$ cat src/rtl/bumpy_status_tracker_if.sv
// Bundle between the level manager / video side and bumpy_status_tracker.
// master: drives frame strobe, collision levels, screen handshake and level index.
// slave : returns event pulses, lives/score/gift counters and grace flag.
interface bumpy_status_tracker_if;
  logic        startOfFrame;
  logic        hazard_hit;
  logic        gift_hit;
  logic        reset_fsm_N;
  logic [2:0]  lvl;
  logic        bumpy_died;
  logic        level_comp;
  logic        zero_lives;
  logic [2:0]  lives;
  logic [15:0] score;
  logic [3:0]  gifts_left;
  logic        invulnerable;

  modport master (
    output startOfFrame, hazard_hit, gift_hit, reset_fsm_N, lvl,
    input  bumpy_died, level_comp, zero_lives, lives, score, gifts_left, invulnerable
  );

  modport slave (
    input  startOfFrame, hazard_hit, gift_hit, reset_fsm_N, lvl,
    output bumpy_died, level_comp, zero_lives, lives, score, gifts_left, invulnerable
  );
endinterface

$ cat src/rtl/bumpy_status_tracker.sv
// Game-event front end for the level manager.
// Turns raw hazard/gift collision levels into single-cycle bumpy_died /
// level_comp pulses, tracks lives, score and gifts remaining, and follows the
// level manager's died/win screen handshake (reset_fsm_N) before restarting
// play with a frame-counted grace period.
// Ports:
//   clk    - system clock
//   resetN - asynchronous active-low reset
//   bus    - slave side of bumpy_status_tracker_if (inputs: startOfFrame,
//            hazard_hit, gift_hit, reset_fsm_N, lvl; outputs: bumpy_died,
//            level_comp, zero_lives, lives, score, gifts_left, invulnerable)
module bumpy_status_tracker #(
  parameter int unsigned INIT_LIVES   = 3,
  parameter int unsigned GIFTS_BASE   = 4,
  parameter int unsigned GIFT_POINTS  = 10,
  parameter int unsigned LEVEL_BONUS  = 100,
  parameter int unsigned GRACE_FRAMES = 60,
  parameter int unsigned ACK_TIMEOUT  = 15
) (
  input logic                      clk,
  input logic                      resetN,
  bumpy_status_tracker_if.slave    bus
);

  typedef enum logic [2:0] {PLAY, DYING, WINNING, SCREEN, GRACE, GAME_OVER} state_t;

  state_t      state;
  logic        hz_prev, gf_prev;
  logic [2:0]  lives_q;
  logic [15:0] score_q;
  logic [3:0]  gifts_q;
  logic        gifts_loaded;
  logic        died_q, comp_q, zero_q, invul_q;
  logic [15:0] frame_cnt;
  logic [15:0] ack_cnt;

  logic        hz_ev, gf_ev;
  logic [3:0]  gifts_reload, gifts_cur, gifts_dec;
  logic        gift_last;
  logic [17:0] score_sum;
  logic [15:0] score_next;
  logic [2:0]  lives_dec;

  always_comb begin
    hz_ev        = bus.hazard_hit & ~hz_prev;
    gf_ev        = bus.gift_hit & ~gf_prev;
    gifts_reload = 4'(GIFTS_BASE + 32'(bus.lvl));
    // The reset value depends on lvl, which cannot be an async-load constant;
    // until the register is first written, the live reload value is shown.
    gifts_cur    = gifts_loaded ? gifts_q : gifts_reload;
    gift_last    = (gifts_cur == 4'd1);
    gifts_dec    = (gifts_cur != 4'd0) ? gifts_cur - 4'd1 : '0;
    score_sum    = {2'b00, score_q} + 18'(GIFT_POINTS) + (gift_last ? 18'(LEVEL_BONUS) : '0);
    score_next   = (score_sum > 18'h0FFFF) ? '1 : score_sum[15:0];
    lives_dec    = (lives_q != 3'd0) ? lives_q - 3'd1 : '0;
  end

  always_ff @(posedge clk or negedge resetN) begin
    if (!resetN) begin
      state        <= PLAY;
      hz_prev      <= 1'b0;
      gf_prev      <= 1'b0;
      lives_q      <= 3'(INIT_LIVES);
      score_q      <= '0;
      gifts_q      <= '0;
      gifts_loaded <= 1'b0;
      died_q       <= 1'b0;
      comp_q       <= 1'b0;
      zero_q       <= 1'b0;
      invul_q      <= 1'b0;
      frame_cnt    <= '0;
      ack_cnt      <= '0;
    end else begin
      hz_prev <= bus.hazard_hit;
      gf_prev <= bus.gift_hit;
      died_q  <= 1'b0;
      comp_q  <= 1'b0;
      if (!gifts_loaded) begin
        gifts_q      <= gifts_reload;
        gifts_loaded <= 1'b1;
      end

      case (state)
        PLAY, GRACE: begin
          if (state == PLAY && hz_ev) begin
            lives_q <= lives_dec;
            died_q  <= 1'b1;
            ack_cnt <= '0;
            if (lives_dec == 3'd0) begin
              zero_q <= 1'b1;
              state  <= GAME_OVER;
            end else begin
              state  <= DYING;
            end
          end else begin
            if (state == GRACE && bus.startOfFrame) begin
              if (frame_cnt == 16'(GRACE_FRAMES - 1)) begin
                state   <= PLAY;
                invul_q <= 1'b0;
              end else begin
                frame_cnt <= frame_cnt + 16'd1;
              end
            end
            // A level completion overrides a simultaneous grace expiry.
            if (gf_ev) begin
              gifts_q      <= gifts_dec;
              gifts_loaded <= 1'b1;
              score_q      <= score_next;
              if (gift_last) begin
                comp_q  <= 1'b1;
                invul_q <= 1'b0;
                ack_cnt <= '0;
                state   <= WINNING;
              end
            end
          end
        end

        DYING, WINNING: begin
          if (!bus.reset_fsm_N) begin
            state <= SCREEN;
          end else if (ack_cnt == 16'(ACK_TIMEOUT - 1)) begin
            gifts_q      <= gifts_reload;
            gifts_loaded <= 1'b1;
            frame_cnt    <= '0;
            invul_q      <= 1'b1;
            state        <= GRACE;
          end else begin
            ack_cnt <= ack_cnt + 16'd1;
          end
        end

        SCREEN: begin
          if (bus.reset_fsm_N) begin
            gifts_q      <= gifts_reload;
            gifts_loaded <= 1'b1;
            frame_cnt    <= '0;
            invul_q      <= 1'b1;
            state        <= GRACE;
          end
        end

        GAME_OVER: begin
          lives_q <= '0;
          zero_q  <= 1'b1;
        end

        default: state <= PLAY;
      endcase
    end
  end

  assign bus.bumpy_died   = died_q;
  assign bus.level_comp   = comp_q;
  assign bus.zero_lives   = zero_q;
  assign bus.lives        = lives_q;
  assign bus.score        = score_q;
  assign bus.gifts_left   = gifts_cur;
  assign bus.invulnerable = invul_q;

endmodule

$ cat src/flat_wrapper.sv
// flat-port wrapper written by rule: the top's interface ports become plain ports
module bumpy_status_tracker_flat 
#(
  parameter int unsigned INIT_LIVES   = 3,
  parameter int unsigned GIFTS_BASE   = 4,
  parameter int unsigned GIFT_POINTS  = 10,
  parameter int unsigned LEVEL_BONUS  = 100,
  parameter int unsigned GRACE_FRAMES = 60,
  parameter int unsigned ACK_TIMEOUT  = 15
)
  (clk, resetN, bus_startOfFrame, bus_hazard_hit, bus_gift_hit, bus_reset_fsm_N, bus_lvl, bus_bumpy_died, bus_level_comp, bus_zero_lives, bus_lives, bus_score, bus_gifts_left, bus_invulnerable);
  bumpy_status_tracker_if bus_i ();
  input logic clk;
  input logic resetN;
  input wire logic [$bits(bus_i.startOfFrame)-1:0] bus_startOfFrame;
  input wire logic [$bits(bus_i.hazard_hit)-1:0] bus_hazard_hit;
  input wire logic [$bits(bus_i.gift_hit)-1:0] bus_gift_hit;
  input wire logic [$bits(bus_i.reset_fsm_N)-1:0] bus_reset_fsm_N;
  input wire logic [$bits(bus_i.lvl)-1:0] bus_lvl;
  output wire logic [$bits(bus_i.bumpy_died)-1:0] bus_bumpy_died;
  output wire logic [$bits(bus_i.level_comp)-1:0] bus_level_comp;
  output wire logic [$bits(bus_i.zero_lives)-1:0] bus_zero_lives;
  output wire logic [$bits(bus_i.lives)-1:0] bus_lives;
  output wire logic [$bits(bus_i.score)-1:0] bus_score;
  output wire logic [$bits(bus_i.gifts_left)-1:0] bus_gifts_left;
  output wire logic [$bits(bus_i.invulnerable)-1:0] bus_invulnerable;
  assign bus_i.startOfFrame = bus_startOfFrame;
  assign bus_i.hazard_hit = bus_hazard_hit;
  assign bus_i.gift_hit = bus_gift_hit;
  assign bus_i.reset_fsm_N = bus_reset_fsm_N;
  assign bus_i.lvl = bus_lvl;
  assign bus_bumpy_died = bus_i.bumpy_died;
  assign bus_level_comp = bus_i.level_comp;
  assign bus_zero_lives = bus_i.zero_lives;
  assign bus_lives = bus_i.lives;
  assign bus_score = bus_i.score;
  assign bus_gifts_left = bus_i.gifts_left;
  assign bus_invulnerable = bus_i.invulnerable;
  bumpy_status_tracker #(.INIT_LIVES(INIT_LIVES), .GIFTS_BASE(GIFTS_BASE), .GIFT_POINTS(GIFT_POINTS), .LEVEL_BONUS(LEVEL_BONUS), .GRACE_FRAMES(GRACE_FRAMES), .ACK_TIMEOUT(ACK_TIMEOUT)) u_core (.clk(clk), .resetN(resetN), .bus(bus_i));
endmodule
$ cat config.mk
export PLATFORM = asap7
export DESIGN_NAME = bumpy_status_tracker_flat
export DESIGN_NICKNAME = d
export VERILOG_FILES = /design/src/rtl/bumpy_status_tracker_if.sv /design/src/rtl/bumpy_status_tracker.sv /design/src/flat_wrapper.sv
export SDC_FILE = /design/constraint.sdc
export NUM_CORES = 1
export LEC_CHECK = 0
export ABC_AREA = 1
export ABC_CLOCK_PERIOD_IN_PS = 340
export BUFFER_PORTS_ARGS = -buffer_cell BUFx4_ASAP7_75t_R
export CORE_ASPECT_RATIO = 0.5
export CORE_UTILIZATION = 30
export CORNER = BC
export DETAILED_ROUTE_END_ITERATION = 8
export PLACE_DENSITY = 0.51
export SLEW_MARGIN = 40
export SYNTH_ARGS = -nofsm -noshare
export SYNTH_HDL_FRONTEND = slang
export SYNTH_SLANG_ARGS = --single-unit
$ cat constraint.sdc
# times in ps, capacitances in fF
create_clock -name clk -period 340 [get_ports clk]
set_clock_uncertainty 15 [all_clocks]
set_input_delay 85 -clock clk [delete_from_list [all_inputs] [get_ports clk]]
set_output_delay 85 -clock clk [all_outputs]
set_load 1 [all_outputs]
==> results, run 1 <==
- The flow ran to the end, and the final reports show no timing, DRC or antenna violations.
- The maximum clock rate is approximately 3.2 GHz.
- For this design, the CTS-stage hold fixing added 0 buffers.
- The tree is rooted in a BUFx4_ASAP7_75t_R.
- Sorting the synthesized cells by area gives the leading types as DFFASRHQNx1_ASAP7_75t_R, NAND2x1_ASAP7_75t_R, NOR2x1_ASAP7_75t_R.
- The power dissipated by switching net loads is around 750 uW.
- The total wire length after detailed routing is 1320 um.
- On the critical path, the stage with the largest delay is an instance of DFFASRHQNx1_ASAP7_75t_R.
- The number of stages on the worst setup path is 12.
- The sequential share of the synthesized area is 0.365.
- The antenna diode instance count is 0.
- Routability-driven placement finished with a final weighted congestion of ~0.54.
- From bottom edge to top edge, the die measures 12.6 um.
- The total I/O pin count is 36.
- The final-stage net count is 642.
- For this run, the number of Yosys warnings is 1.
- Together, buffers and inverters on the worst path number 4.
- Counting the buffers created by CTS gives 9.
- The critical path goes through AND2x4 -> NOR2x1 -> INVx2 -> NOR2x1 -> INVx1 -> AOI21x1 -> AO21x2 -> INVx2 -> AND2x4 -> INVx2 -> OR2x2 -> AND3x1.
- The endpoint type of the worst setup path is a register.
- The post-detailed-route DRC marker count is 0.
- Yosys instantiated no cell more often than INVx1_ASAP7_75t_R.
- After layout, the design draws a total of 1640 uW.
- The cell accounting for the most synthesized area is DFFASRHQNx1_ASAP7_75t_R.
- The clock latency at the later pin of the worst-skew pair is 49 ps.
- In this run the remaining antenna-violating nets after routing total 0.
- Entering global routing, the biggest net connects 66 pins.
- The mean number of vias per cell is 6.60.
- Of the total synthesized cell area, the portion taken by AND, OR, NAND and NOR gates is 0.292.
- The critical path required time is around 360 ps.
- The layout overhead on the synthesized area is 15.4%.
- The first global-routing pass estimated 2180 um of wire.
- The minimum clock period is 314 ps.
- After synthesis, the largest family of logic cells by area is simple AND/OR/NAND/NOR gates.
- Of all nets on the critical path, the largest fanout is 16.
- The critical path's most frequent cell is INVx2_ASAP7_75t_R.
- The finished layout holds a little over 700 standard cells, fillers aside.
- The proportion of power drawn by flip-flops and latches is 0.266.
- In this run the worst hold path is classified as reg2reg.
- The total core area is 217 um2.
- The detailed placer's ending HPWL is 984 um.
- TritonCTS built the clock tree.
- The count of instances resized after the clock tree is built is 0.
- Cell internal power was estimated by the tool at slightly below 900 uW.
- The longest individual stage delay on the worst path is about 55 ps.
- The kind of start point of the critical path is a register.
- At the pin with the least slew margin, the transition time is around 130 ps.
- Summed over all layers, the global routing overflow is 0.
- The number of global-route vias before repair is 4390.
- Among cell families on the critical path, the largest total delay comes from simple AND/OR/NAND/NOR gates.
- The number of distinct library cells after synthesis is 42.
- The overall routing resource usage is 0.0577.
- The worst voltage drop across the vdd grid is 0.00808 V.
- At the worst endpoint, the arrival time is 334 ps.
- Of the available clock period, the critical path in the final layout requires 0.925.
- Measured against its own limit, the worst slew margin works out to 0.599.
- The final sum of negative setup slack is 0 ps.
- Input and output buffers added on the ports amount to 35.
- The share of the synthesized area in compound gates (AO/OA/AOI/OAI) is 0.209.
- The switching part of the total power is 0.457.
- The die is ~23 um wide.
- The synthesized instance count is 521.
- Across all layers, the routed design uses 4712 vias.
- In this run, the number of DRC markers left after iteration 0 of detailed routing was 76.
- Before antenna repair, the detailed router went through 2 iterations.
- The final max-slew violation count was 0.
- The die footprint is 292 um2.
- Setup repair after global routing left no endpoint under its margin.
- In the synthesized netlist the dominant register cell turns out to be DFFASRHQNx1_ASAP7_75t_R.
- Of the total power, the clock network draws 0.141.
- In this run, synthesis produced a sequential element count of between 60 and 70.
- The number of standard-cell rows in the floorplan is 38.
- A synthesized cell averages around 0.13 um2.
- Counting instances in the post-synthesis netlist gives the leading cell types as INVx1_ASAP7_75t_R, DFFASRHQNx1_ASAP7_75t_R, NAND2x1_ASAP7_75t_R.
- The share of synthesized registers carrying an async set or reset is 1.00.
- The adder-cell share of the synthesized area is 0.
- The setup violation total in the final timing report is 0.
- The clock passes through at most 2 buffers.
- Counting cells, the worst reg-to-reg path comes to 12.
- The total leakage power is 0.0421 uW.
- The number of clock sinks is 65.
- The number of instances on the worst hold path is 1.
- The fraction of synthesized cell area taken by the top area cell type is 0.365.
- The wire length per cell after detailed routing is 1.85 um.
- Buffers added to address setup during post-CTS repair amount to 0.
- The start-to-end type of the worst setup path is reg2reg.
- The area of the mapped netlist is just under 70 um2.
- The relative contribution of combinational cells to total power is 0.593.
- Of the cells placed in the final design, the portion with a size suffix greater than 1 is 0.241.
- The final-report hold violation count came to 0.
- CTS built an H-tree with a depth of 3.
- For this configuration, the core starts out at a cell density of 0.311.
- Clock-pin slew was measured on the worst setup and hold paths at between 15 and 20 ps.
- In this run, placement finished with an instance count of 698.
- The tool flagged a number of max-cap violations equal to 0.
- Of the total synthesized cell area, the portion taken by XOR and XNOR cells is 0.0551.
- The total power density per cell area is 21000 nW/um2.
==> power groups by stage <==
stage | Combinational [uW] | Sequential (uW) | Clock, uW
CTS | 981 | 437 | 237
finish | 970 | 436 | 231
global placement | 979 | 443 | 0
global route | 1030 | 442 | 246
floorplan | 820 | 427 | 0
detailed placement | 977 | 443 | 0
==> final cells by class <==
class	count	area, um2
flip-flops and latches	65	24.6
repair buffers	46	4.53
clock buffers	11	1.39
clock inverters	5	0.423
inverters	92	4.18
tie cells	66	2.89
well taps	76	2.22
fillers	1062	139
multi-input cells	353	37.6
==> registers in the layout (all words and copies together) (netlist names) <==
| register | flops |
|---|---|
| u_core.bus.lives | 3 |
| u_core.hz_prev | 1 |
| u_core.gf_prev | 1 |
| u_core.bus.bumpy_died | 1 |
| u_core.bus.zero_lives | 1 |
| u_core.state | 3 |
| u_core.ack_cnt | 16 |
| u_core.bus.score | 16 |
| u_core.bus.level_comp | 1 |
| u_core.gifts_q | 4 |
| u_core.bus.invulnerable | 1 |
| u_core.gifts_loaded | 1 |
| u_core.frame_cnt | 16 |
==> layout by cell type (no fill, tap or decap), types with 23 or more instances in the layout <==
cell and n:
DFFASRHQNx1_ASAP7_75t_R 65, TIEHIx1_ASAP7_75t_R 66, INVx1_ASAP7_75t_R 85, AND2x2_ASAP7_75t_R 25, OA21x2_ASAP7_75t_R 23, BUFx4_ASAP7_75t_R 44, NOR2x1_ASAP7_75t_R 48, AO21x1_ASAP7_75t_R 35
OAI21x1_ASAP7_75t_R 30, NAND2x1_ASAP7_75t_R 57, AND3x1_ASAP7_75t_R 27
==> worst register-to-register path: stages, from the launching register on <==
cell and delay, ps:
DFFASRHQNx1_ASAP7_75t_R 55, AND2x4_ASAP7_75t_R 26, NOR2x1_ASAP7_75t_R 18, INVx2_ASAP7_75t_R 18
NOR2x1_ASAP7_75t_R 13, INVx1_ASAP7_75t_R 12, AOI21x1_ASAP7_75t_R 14, AO21x2_ASAP7_75t_R 21
INVx2_ASAP7_75t_R 17, AND2x4_ASAP7_75t_R 27, INVx2_ASAP7_75t_R 30, OR2x2_ASAP7_75t_R 22
AND3x1_ASAP7_75t_R 16
==> routing by layer <==
layer,part of all wire,wire [um],track usage
M2,0.45,590,0.138
M5,0.026,34,0.0160
M6,0,0,0
M7,0,0,0
M4,0.049,65,0.0170
M3,0.48,632,0.111
==> path summary, 6_finish.rpt <==
path | startpoint | end | slack, ps
max in group asynchronous | resetN | u_core.bus.lives[0]$_DFFE_PN1P_ | 210
hold reg to reg | u_core.bus.score[0]$_DFFE_PN0P_ | u_core.bus.score[0]$_DFFE_PN0P_ | 23
min in group asynchronous | resetN | u_core.ack_cnt[4]$_DFFE_PN0P_ | 41
setup reg to reg | u_core.state[1]$_DFFE_PN0P_ | u_core.frame_cnt[10]$_DFFE_PN0P_ | 26
setup / recovery | u_core.state[1]$_DFFE_PN0P_ | u_core.frame_cnt[10]$_DFFE_PN0P_ | 26
hold / removal | u_core.bus.score[0]$_DFFE_PN0P_ | u_core.bus.score[0]$_DFFE_PN0P_ | 23
==> through the flow <==
| step | setup slack, ps | utilization | area [um2] | hold WS, ps |
|---|---|---|---|---|
| floorplan | 42.4 | - | 70.3 | 21.0 |
| global placement | 22.0 | 0.350 | 76.0 | 22.7 |
| detailed placement | 19.7 | 0.350 | 76.0 | 22.0 |
| CTS | 28.0 | 0.358 | 77.8 | 23.0 |
| global route | 11.7 | 0.358 | 77.8 | 21.6 |
| finish | 25.5 | 0.358 | 77.8 | 23.2 |
==> kinds of logic (layout without fill, tap and decap cells) <==
logic type,Yosys count,after routing
buffers and inverters,102,154
XOR/XNOR,23,23
other,1,66
flip-flops,65,65
AND/OR/NAND/NOR,202,202
AO/OA/AOI/OAI,128,128
(Power assumes the default switching activity.)
==> inputs of run 2 (changes only) <==
--- a/config.mk
+++ b/config.mk
@@ -7,12 +7,12 @@
 export LEC_CHECK = 0
 export ABC_AREA = 1
 export ABC_CLOCK_PERIOD_IN_PS = 340
-export BUFFER_PORTS_ARGS = -buffer_cell BUFx4_ASAP7_75t_R
 export CORE_ASPECT_RATIO = 0.5
 export CORE_UTILIZATION = 30
 export CORNER = BC
 export DETAILED_ROUTE_END_ITERATION = 8
-export PLACE_DENSITY = 0.51
+export DONT_BUFFER_PORTS = 1
+export PLACE_DENSITY = 0.49
 export SLEW_MARGIN = 40
 export SYNTH_ARGS = -nofsm -noshare
 export SYNTH_HDL_FRONTEND = slang
==> results, run 2 (synthesis gave the netlist of run 1 again) <==
- The total wire length after detailed routing came to 1310 um (-0.98%).
- The count of instances resized after the clock tree is built is 0 (unchanged).
- The final core utilization is 0.343 (-0.0154).
- The number of standard-cell rows in the floorplan came to 38 (unchanged).
- The maximum buffer depth of the clock tree came to 2 (unchanged).
- The post-route fraction of the period consumed by the critical path is 0.901 (-0.0235).
- The switching part of the total power came to 0.460 (+0.00273).
- The number of detailed-routing iterations run before antenna repair came to 2 (unchanged).
- The TritonCTS clock tree is done.
- The overall routing resource usage is 0.0566 (-0.00110).
- The final max-slew violation count came to 0 (unchanged).
- The worst voltage drop across the vdd grid came to 0.00499 V (-38%).
- The number of maximum-capacitance constraint violations is 0 (unchanged).
- The finished layout cell area is 74.5 um2 (-4.3%).
- The post-detailed-route DRC marker count is 0 (unchanged).
- The amount of wire on M4 after detailed routing is 73 um (+12%).
- The depth of the worst register-to-register path came to 10 (-2).
- The flow ran to the end, and the final reports show no timing, DRC or antenna violations.
- The first-pass GRT wire length is 2140 um (-2.1%).
- The maximum clock rate is 3.26 GHz (+2.6%).
- The relative contribution of combinational cells to total power is 0.567 (-0.026).
- Setup repair after global routing left no endpoint under its margin.
- The total power density per cell area is 21100 nW/um2 (+0.26%).
- The detailed placer's ending HPWL is 981 um (-0.35%).
- The wire length on M2 came to 572 um (-3.1%).
- The instance area after placement is 72.4 um2 (-4.8%).
- The maximum level of the CTS H-tree is 3 (unchanged).
- The portion of total power attributed to the clock network was 0.156 (+0.015).
- The number of fill cells in the layout is 1092 (+2.8%).
- The worst setup path is of the reg2reg kind.
- The pin count of the biggest net entering global routing was 66 (unchanged).
- The cell sitting at the root of the clock tree is a BUFx4_ASAP7_75t_R.
- The worst register-to-register path begins at u_core.gifts_loaded$_DFF_PN0_.
- The mean number of vias per cell is 6.67 (+1.1%).
- The type of the worst min-delay path is in2async.
- The total I/O pin count is 36 (unchanged).
- The routability congestion estimate is 0.533 (-1.5%).
- The port buffer count is 0 (-100%).
- The number of design-rule violations left by the first detailed-router iteration was 79 (+3.9%).
- The library cell used most frequently in the layout, excluding fill and tap cells, is INVx1_ASAP7_75t_R.
- The worst endpoint data arrival time was 325 ps (-9 ps).
- The final sum of negative setup slack is 0 ps (unchanged).
- The endpoint type of the worst setup path is a register.
- The minimum clock period is 306 ps (-7.99 ps).
- The wire length per cell after detailed routing came to 1.93 um (+4.0%).
- The initial core utilization is 0.311 (unchanged).
- Relative to the synthesized area, the layout overhead comes to 10.4%.
- The proportion of power drawn by flip-flops and latches is 0.277 (+0.011).
- The total core area is 217 um2 (unchanged).
- Leaving out fill and tap cells, the most frequent cells in the layout are INVx1_ASAP7_75t_R, TIEHIx1_ASAP7_75t_R, DFFASRHQNx1_ASAP7_75t_R.
- Among cell families on the critical path, the largest total delay comes from simple AND/OR/NAND/NOR gates.
- The total leakage power is 0.0388 uW (-7.7%).
- The register-to-register path setup slack is 34 ps (+8 ps).
- The clock latency at the later pin of the worst-skew pair was 48 ps (about the same).
- The critical path required time is 359 ps (about the same).
- The clock transition at the registers of the reported paths came to 17 ps (about the same).
- The most critical setup path has its startpoint at u_core.gifts_loaded$_DFF_PN0_.
- The longest individual stage delay on the worst path is 64 ps (+9 ps).
- The largest fanout on the critical path was 7 (-9).
- The setup violation total in the final timing report is 0 (unchanged).
- The signal on the critical path passes through INVx1 -> NAND3x1 -> NOR3x1 -> NAND2x1 -> AOI21x1 -> AOI21x1 -> NOR2x1 -> AND2x2 -> OA21x2 -> AOI21x1.
- The final-stage net count is 608 (-5.3%).
- In this run the critical register-to-register path is captured at u_core.bus.score[12]$_DFFE_PN0P_.
- The relative slew slack is 0.654 (+0.0557).
- In this design, the critical path's most frequently occurring cell is AOI21x1_ASAP7_75t_R.
- The via total after detailed routing is 4537 (-3.7%).
- The total internal power came to 849 uW (-4.5%).
- The antenna diode instance count is 0 (unchanged).
- The number of global-route vias before repair was 4279 (-2.5%).
- The largest individual stage delay along the critical path comes from the cell DFFASRHQNx1_ASAP7_75t_R.
- The number of clock sinks is 65 (unchanged).
- The M3 wire length is 620 um (-1.9%).
- The final global-route overflow total was 0 (unchanged).
- The TritonCTS buffer count is 9 (unchanged).
- The buffering stage count on the worst path with inverters included is 1 (-3).
- The horizontal extent of the die is 23.2 um (unchanged).
- The power dissipated by switching net loads is 722 uW (-3.5%).
- The kind of start point of the critical path is a register.
- The final-report hold violation count is 0 (unchanged).
- The chip height is 12.6 um (unchanged).
- The fraction of final layout cells sized beyond drive strength 1 is 0.199 (-0.0427).
- The slew at the pin with the worst max-slew slack is 111 ps (-17.8 ps).
- The final antenna-violating net count is 0 (unchanged).
- The die footprint is 292 um2 (unchanged).
run 2: cell types whose count changed in the layout (fill, tap and decap cells not counted):
| cell | delta |
|---|---|
| INVx3_ASAP7_75t_R | -1 |
| INVx5_ASAP7_75t_R | -2 |
| INVx4_ASAP7_75t_R | +1 |
| BUFx3_ASAP7_75t_R | -1 |
| BUFx2_ASAP7_75t_R | +2 |
| BUFx4_ASAP7_75t_R | -35 |
| BUFx8_ASAP7_75t_R | +2 |
run 2: how the worst max path moves through the flow:
stage / cells past startpoint / end / slack (ps)
2_1_floorplan: 10 / u_core.bus.score[12]$_DFFE_PN0P_ / 42
3_3_place_gp: 10 / u_core.bus.score[12]$_DFFE_PN0P_ / 32
3_5_place_dp: 10 / u_core.bus.score[12]$_DFFE_PN0P_ / 30
4_1_cts: 10 / u_core.bus.score[12]$_DFFE_PN0P_ / 35
5_1_grt: 12 / u_core.frame_cnt[10]$_DFFE_PN0P_ / 22
6_report: 10 / u_core.bus.score[12]$_DFFE_PN0P_ / 34
run 2: metrics by stage:
step                      hold slack, ps  cells  total power (uW)  setup WS (ps)
after global routing                3.36    680              1640           22.0
after detailed placement            23.2    662              1340           29.6
after CTS                          0.959    678              1590           35.1
after floorplan                     21.0    586              1250           42.4
final                               4.34    680              1570           33.5
after global placement              22.5    662              1340           31.8
run 2: what timing repair did:
action,in CTS,in global routing
hold endpoints to repair,0,6
hold buffers,0,2
setup endpoints to repair,0,0
setup buffers,0,0
run 2: metal layers:
metal,global-route usage,share of wire
M2,0.132,0.44
M3,0.109,0.47
M4,0.0194,0.056
M5,0.0169,0.034
M6,0,0
M7,0,0
run 2: power groups by stage:
stage          combinational [uW]  sequential, uW  clock (uW)
2_1_floorplan                 820             427           0
5_1_grt                       937             443         261
3_5_place_dp                  895             443           0
6_report                      890             435         246
3_3_place_gp                  896             442           0
4_1_cts                       897             437         251
run 2: cell type report:
| type | instances | area (um2) | share of cell area |
|---|---|---|---|
| multi-input combinational | 353 | 37.6 | 0.504 |
| sequential | 65 | 24.6 | 0.331 |
| inverter | 92 | 4.18 | 0.0562 |
| tie | 66 | 2.89 | 0.0388 |
| tap | 76 | 2.22 | 0.0298 |
| clock buffer | 13 | 1.74 | 0.0233 |
| timing repair buffer | 12 | 1.02 | 0.0137 |
| clock inverter | 3 | 0.233 | 0.00313 |
==> inputs of run 3 (changes only) <==
--- a/config.mk
+++ b/config.mk
@@ -6,13 +6,13 @@
 export NUM_CORES = 1
 export LEC_CHECK = 0
 export ABC_AREA = 1
-export ABC_CLOCK_PERIOD_IN_PS = 340
-export CORE_ASPECT_RATIO = 0.5
+export ABC_CLOCK_PERIOD_IN_PS = 325
 export CORE_UTILIZATION = 30
 export CORNER = BC
 export DETAILED_ROUTE_END_ITERATION = 8
 export DONT_BUFFER_PORTS = 1
 export PLACE_DENSITY = 0.49
+export REMOVE_ABC_BUFFERS = 1
 export SLEW_MARGIN = 40
 export SYNTH_ARGS = -nofsm -noshare
 export SYNTH_HDL_FRONTEND = slang
==> constraint.sdc (replaced) <==
# times in ps, capacitances in fF
create_clock -name clk -period 325 [get_ports clk]
set_clock_uncertainty 15 [all_clocks]
set_input_delay 81.25 -clock clk [delete_from_list [all_inputs] [get_ports clk]]
set_output_delay 81.25 -clock clk [all_outputs]
set_load 1 [all_outputs]
==> results, run 3 (synthesis gave the netlist of run 1 again) <==
- The routability congestion estimate is 0.562 (+5.5%).
- The worst voltage drop across the vdd grid came to 0.00457 V (-8.4%).
- The power consumption is 1650 uW (+4.9%).
- The final antenna-violating net count is 0 (unchanged).
- The final sum of negative setup slack is 0 ps (unchanged).
- The chip height is 17.0 um (+35%).
- The portion of total power attributed to the clock network was 0.154 (-0.002).
- The final-report hold violation count is 0 (unchanged).
- The die footprint is 289 um2 (-1.2%).
- The post-detailed-route DRC marker count is 0 (unchanged).
- The maximum level of the CTS H-tree was 3 (unchanged).
- The minimum clock period is 304 ps (-2.12 ps).
- The antenna diode instance count is 0 (unchanged).
- The M4 demand-to-capacity share in global routing is 0.0170 (-0.00237).
- The type of the worst min-delay path is in2async.
- The M2 capacity usage during global routing came to 0.135 (+0.00325).
- The post-route fraction of the period consumed by the critical path was 0.937 (+0.0351).
- The final core utilization is 0.340 (-0.00297).
- The depth of the worst register-to-register path is 12 (+2).
- The clock latency at the later pin of the worst-skew pair is 48 ps (about the same).
- The largest fanout on the critical path was 16 (+9).
- The total core area is 222 um2 (+2.3%).
- The number of clock sinks was 65 (unchanged).
- The pin count of the biggest net entering global routing is 54 (-18%).
- The proportion of power drawn by flip-flops and latches came to 0.275 (-0.002).
- The horizontal extent of the die is 17.0 um (-27%).
- The detailed placer's ending HPWL is 1010 um (+2.8%).
- The total power density per cell area is 21800 nW/um2 (+3.5%).
- The TritonCTS buffer count was 9 (unchanged).
- The switching part of the total power came to 0.460 (+0.000851).
- The number of design-rule violations left by the first detailed-router iteration is 88 (+11%).
- The number of global-route vias before repair came to 4311 (+0.75%).
- The number of detailed-routing iterations run before antenna repair is 4 (+2).
- STA classifies the critical path endpoint as a register.
- In this run the clock root is driven by a BUFx4_ASAP7_75t_R.
- The setup violation total in the final timing report was 0 (unchanged).
- The layout overhead on the synthesized area is 12.0%.
- The run finished with clean final reports.
- The first-pass GRT wire length came to 2160 um (+0.98%).
- The relative slew slack is 0.742 (+0.0879).
- The total instance count after detailed placement was 697 (+5.3%).
- The slew at the pin with the worst max-slew slack is 82.5 ps (-28.1 ps).
- The clock transition at the registers of the reported paths is 17 ps (about the same).
- The overall routing resource usage is 0.0586 (+0.00201).
- The global routing stage identified its most utilized layer as M2.
- The total leakage power was 0.0389 uW (about the same).
- The mean number of vias per cell was 6.35 (-4.8%).
- The global routing M3 resource utilization is 0.116 (+0.00736).
- The final global-route overflow total was 0 (unchanged).
- The maximum buffer depth of the clock tree is 2 (unchanged).
- The initial core utilization came to 0.304 (-0.00691).
- Leaving out fill and tap cells, the most frequent cell in the layout is INVx1_ASAP7_75t_R.
- The total internal power came to 889 uW (+4.8%).
- The wire length per cell after detailed routing is 1.88 um (-2.6%).
- The port buffer count came to 0 (unchanged).
- The number of standard-cell rows in the floorplan came to 55 (+45%).
- The fraction of final layout cells sized beyond drive strength 1 is 0.200 (+0.00132).
- Setup repair after global routing left no endpoint under its margin.
- The via total after detailed routing was 4541 (+0.088%).
- The kind of start point of the critical path is a register.
- The start-to-end type of the worst setup path is reg2reg.
- The final max-slew violation count is 0 (unchanged).
- The worst endpoint data arrival time is 323 ps (-3 ps).
- The non-filler instance count after layout is 715 (+5.1%).
- The total I/O pin count is 36 (unchanged).
- The power dissipated by switching net loads is 759 uW (+5.1%).
- The critical path required time is 343 ps (-16 ps).
- The number of maximum-capacitance constraint violations was 0 (unchanged).
- The final-stage net count was 609 (+0.16%).
- The relative contribution of combinational cells to total power is 0.571 (+0.004).
- The library cells used most frequently in the layout, excluding fill and tap cells, are INVx1_ASAP7_75t_R, TIEHIx1_ASAP7_75t_R, DFFASRHQNx1_ASAP7_75t_R.
- TritonCTS built the clock tree.
- The maximum clock rate was 3.29 GHz (+0.70%).
- The total wire length after detailed routing is 1340 um (+2.4%).
-- run 3: cell count changes in the layout (fill, tap and decap cells not counted), sizes merged --
cell,previous run,this run
BUF,25,26
-- run 3: power by group through the flow --
stage	clock (uW)	combinational (uW)	sequential [uW]
detailed placement	0	944	461
CTS	260	949	454
finish	255	941	453
global placement	0	942	460
global route	270	991	460
floorplan	0	819	463
-- run 3: routing by layer --
metal,wire length (um),up-vias
M1,-,1786
M2,563,2564
M3,651,161
M4,93,30
M5,33,0
M6,0,0
M7,0,-
-- run 3: worst max-delay path, cell delays in order, from the launching register on --
cell and delay [ps]:
DFFASRHQNx1_ASAP7_75t_R 54, AND2x4_ASAP7_75t_R 25, NOR2x1_ASAP7_75t_R 17, INVx2_ASAP7_75t_R 16, NOR2x1_ASAP7_75t_R 12, INVx1_ASAP7_75t_R 12
AOI21x1_ASAP7_75t_R 18, AO21x2_ASAP7_75t_R 23, INVx2_ASAP7_75t_R 8, AND2x4_ASAP7_75t_R 23, INVx2_ASAP7_75t_R 23, OR2x2_ASAP7_75t_R 20
AND3x1_ASAP7_75t_R 16
-- run 3: worst paths after layout --
| kind | from | end | slack, ps |
|---|---|---|---|
| max in group asynchronous | resetN | u_core.bus.lives[0]$_DFFE_PN1P_ | 245 |
| min in group clk | bus_gift_hit | u_core.gf_prev$_DFF_PN0_ | 6 |
| setup / recovery | u_core.state[1]$_DFFE_PN0P_ | u_core.frame_cnt[10]$_DFFE_PN0P_ | 21 |
| hold reg to reg | u_core.bus.score[0]$_DFFE_PN0P_ | u_core.bus.score[0]$_DFFE_PN0P_ | 23 |
| setup reg to reg | u_core.state[1]$_DFFE_PN0P_ | u_core.frame_cnt[10]$_DFFE_PN0P_ | 21 |
| hold / removal | resetN | u_core.bus.score[9]$_DFFE_PN0P_ | 5 |
-- run 3: repair_timing --
action / in CTS / in global routing
hold endpoints to repair: 3 / 0
setup buffers: 0 / 0
hold buffers: 2 / 0
resized for setup: 0 / 0
-- run 3: cell type report --
type / count / area (um2)
sequential: 65 / 24.6
tie: 66 / 2.89
fill: 1083 / 147
inverter: 92 / 4.18
clock buffer: 13 / 1.69
multi-input combinational: 353 / 37.6
clock inverter: 3 / 0.233
timing repair buffer: 13 / 1.11
tap: 110 / 3.21
-- run 3: metrics by stage --
| step | cell area (um2) | setup WS, ps | hold WS [ps] |
|---|---|---|---|
| 3_5_place_dp | 73.5 | 14.0 | 22.5 |
| 4_1_cts | 75.5 | 19.4 | 1.93 |
| 3_3_place_gp | 73.5 | 17.8 | 22.7 |
| 2_1_floorplan | 69.3 | 9.51 | 21.0 |
| 6_report | 75.5 | 20.6 | 4.53 |
| 5_1_grt | 75.5 | 5.68 | 1.46 |
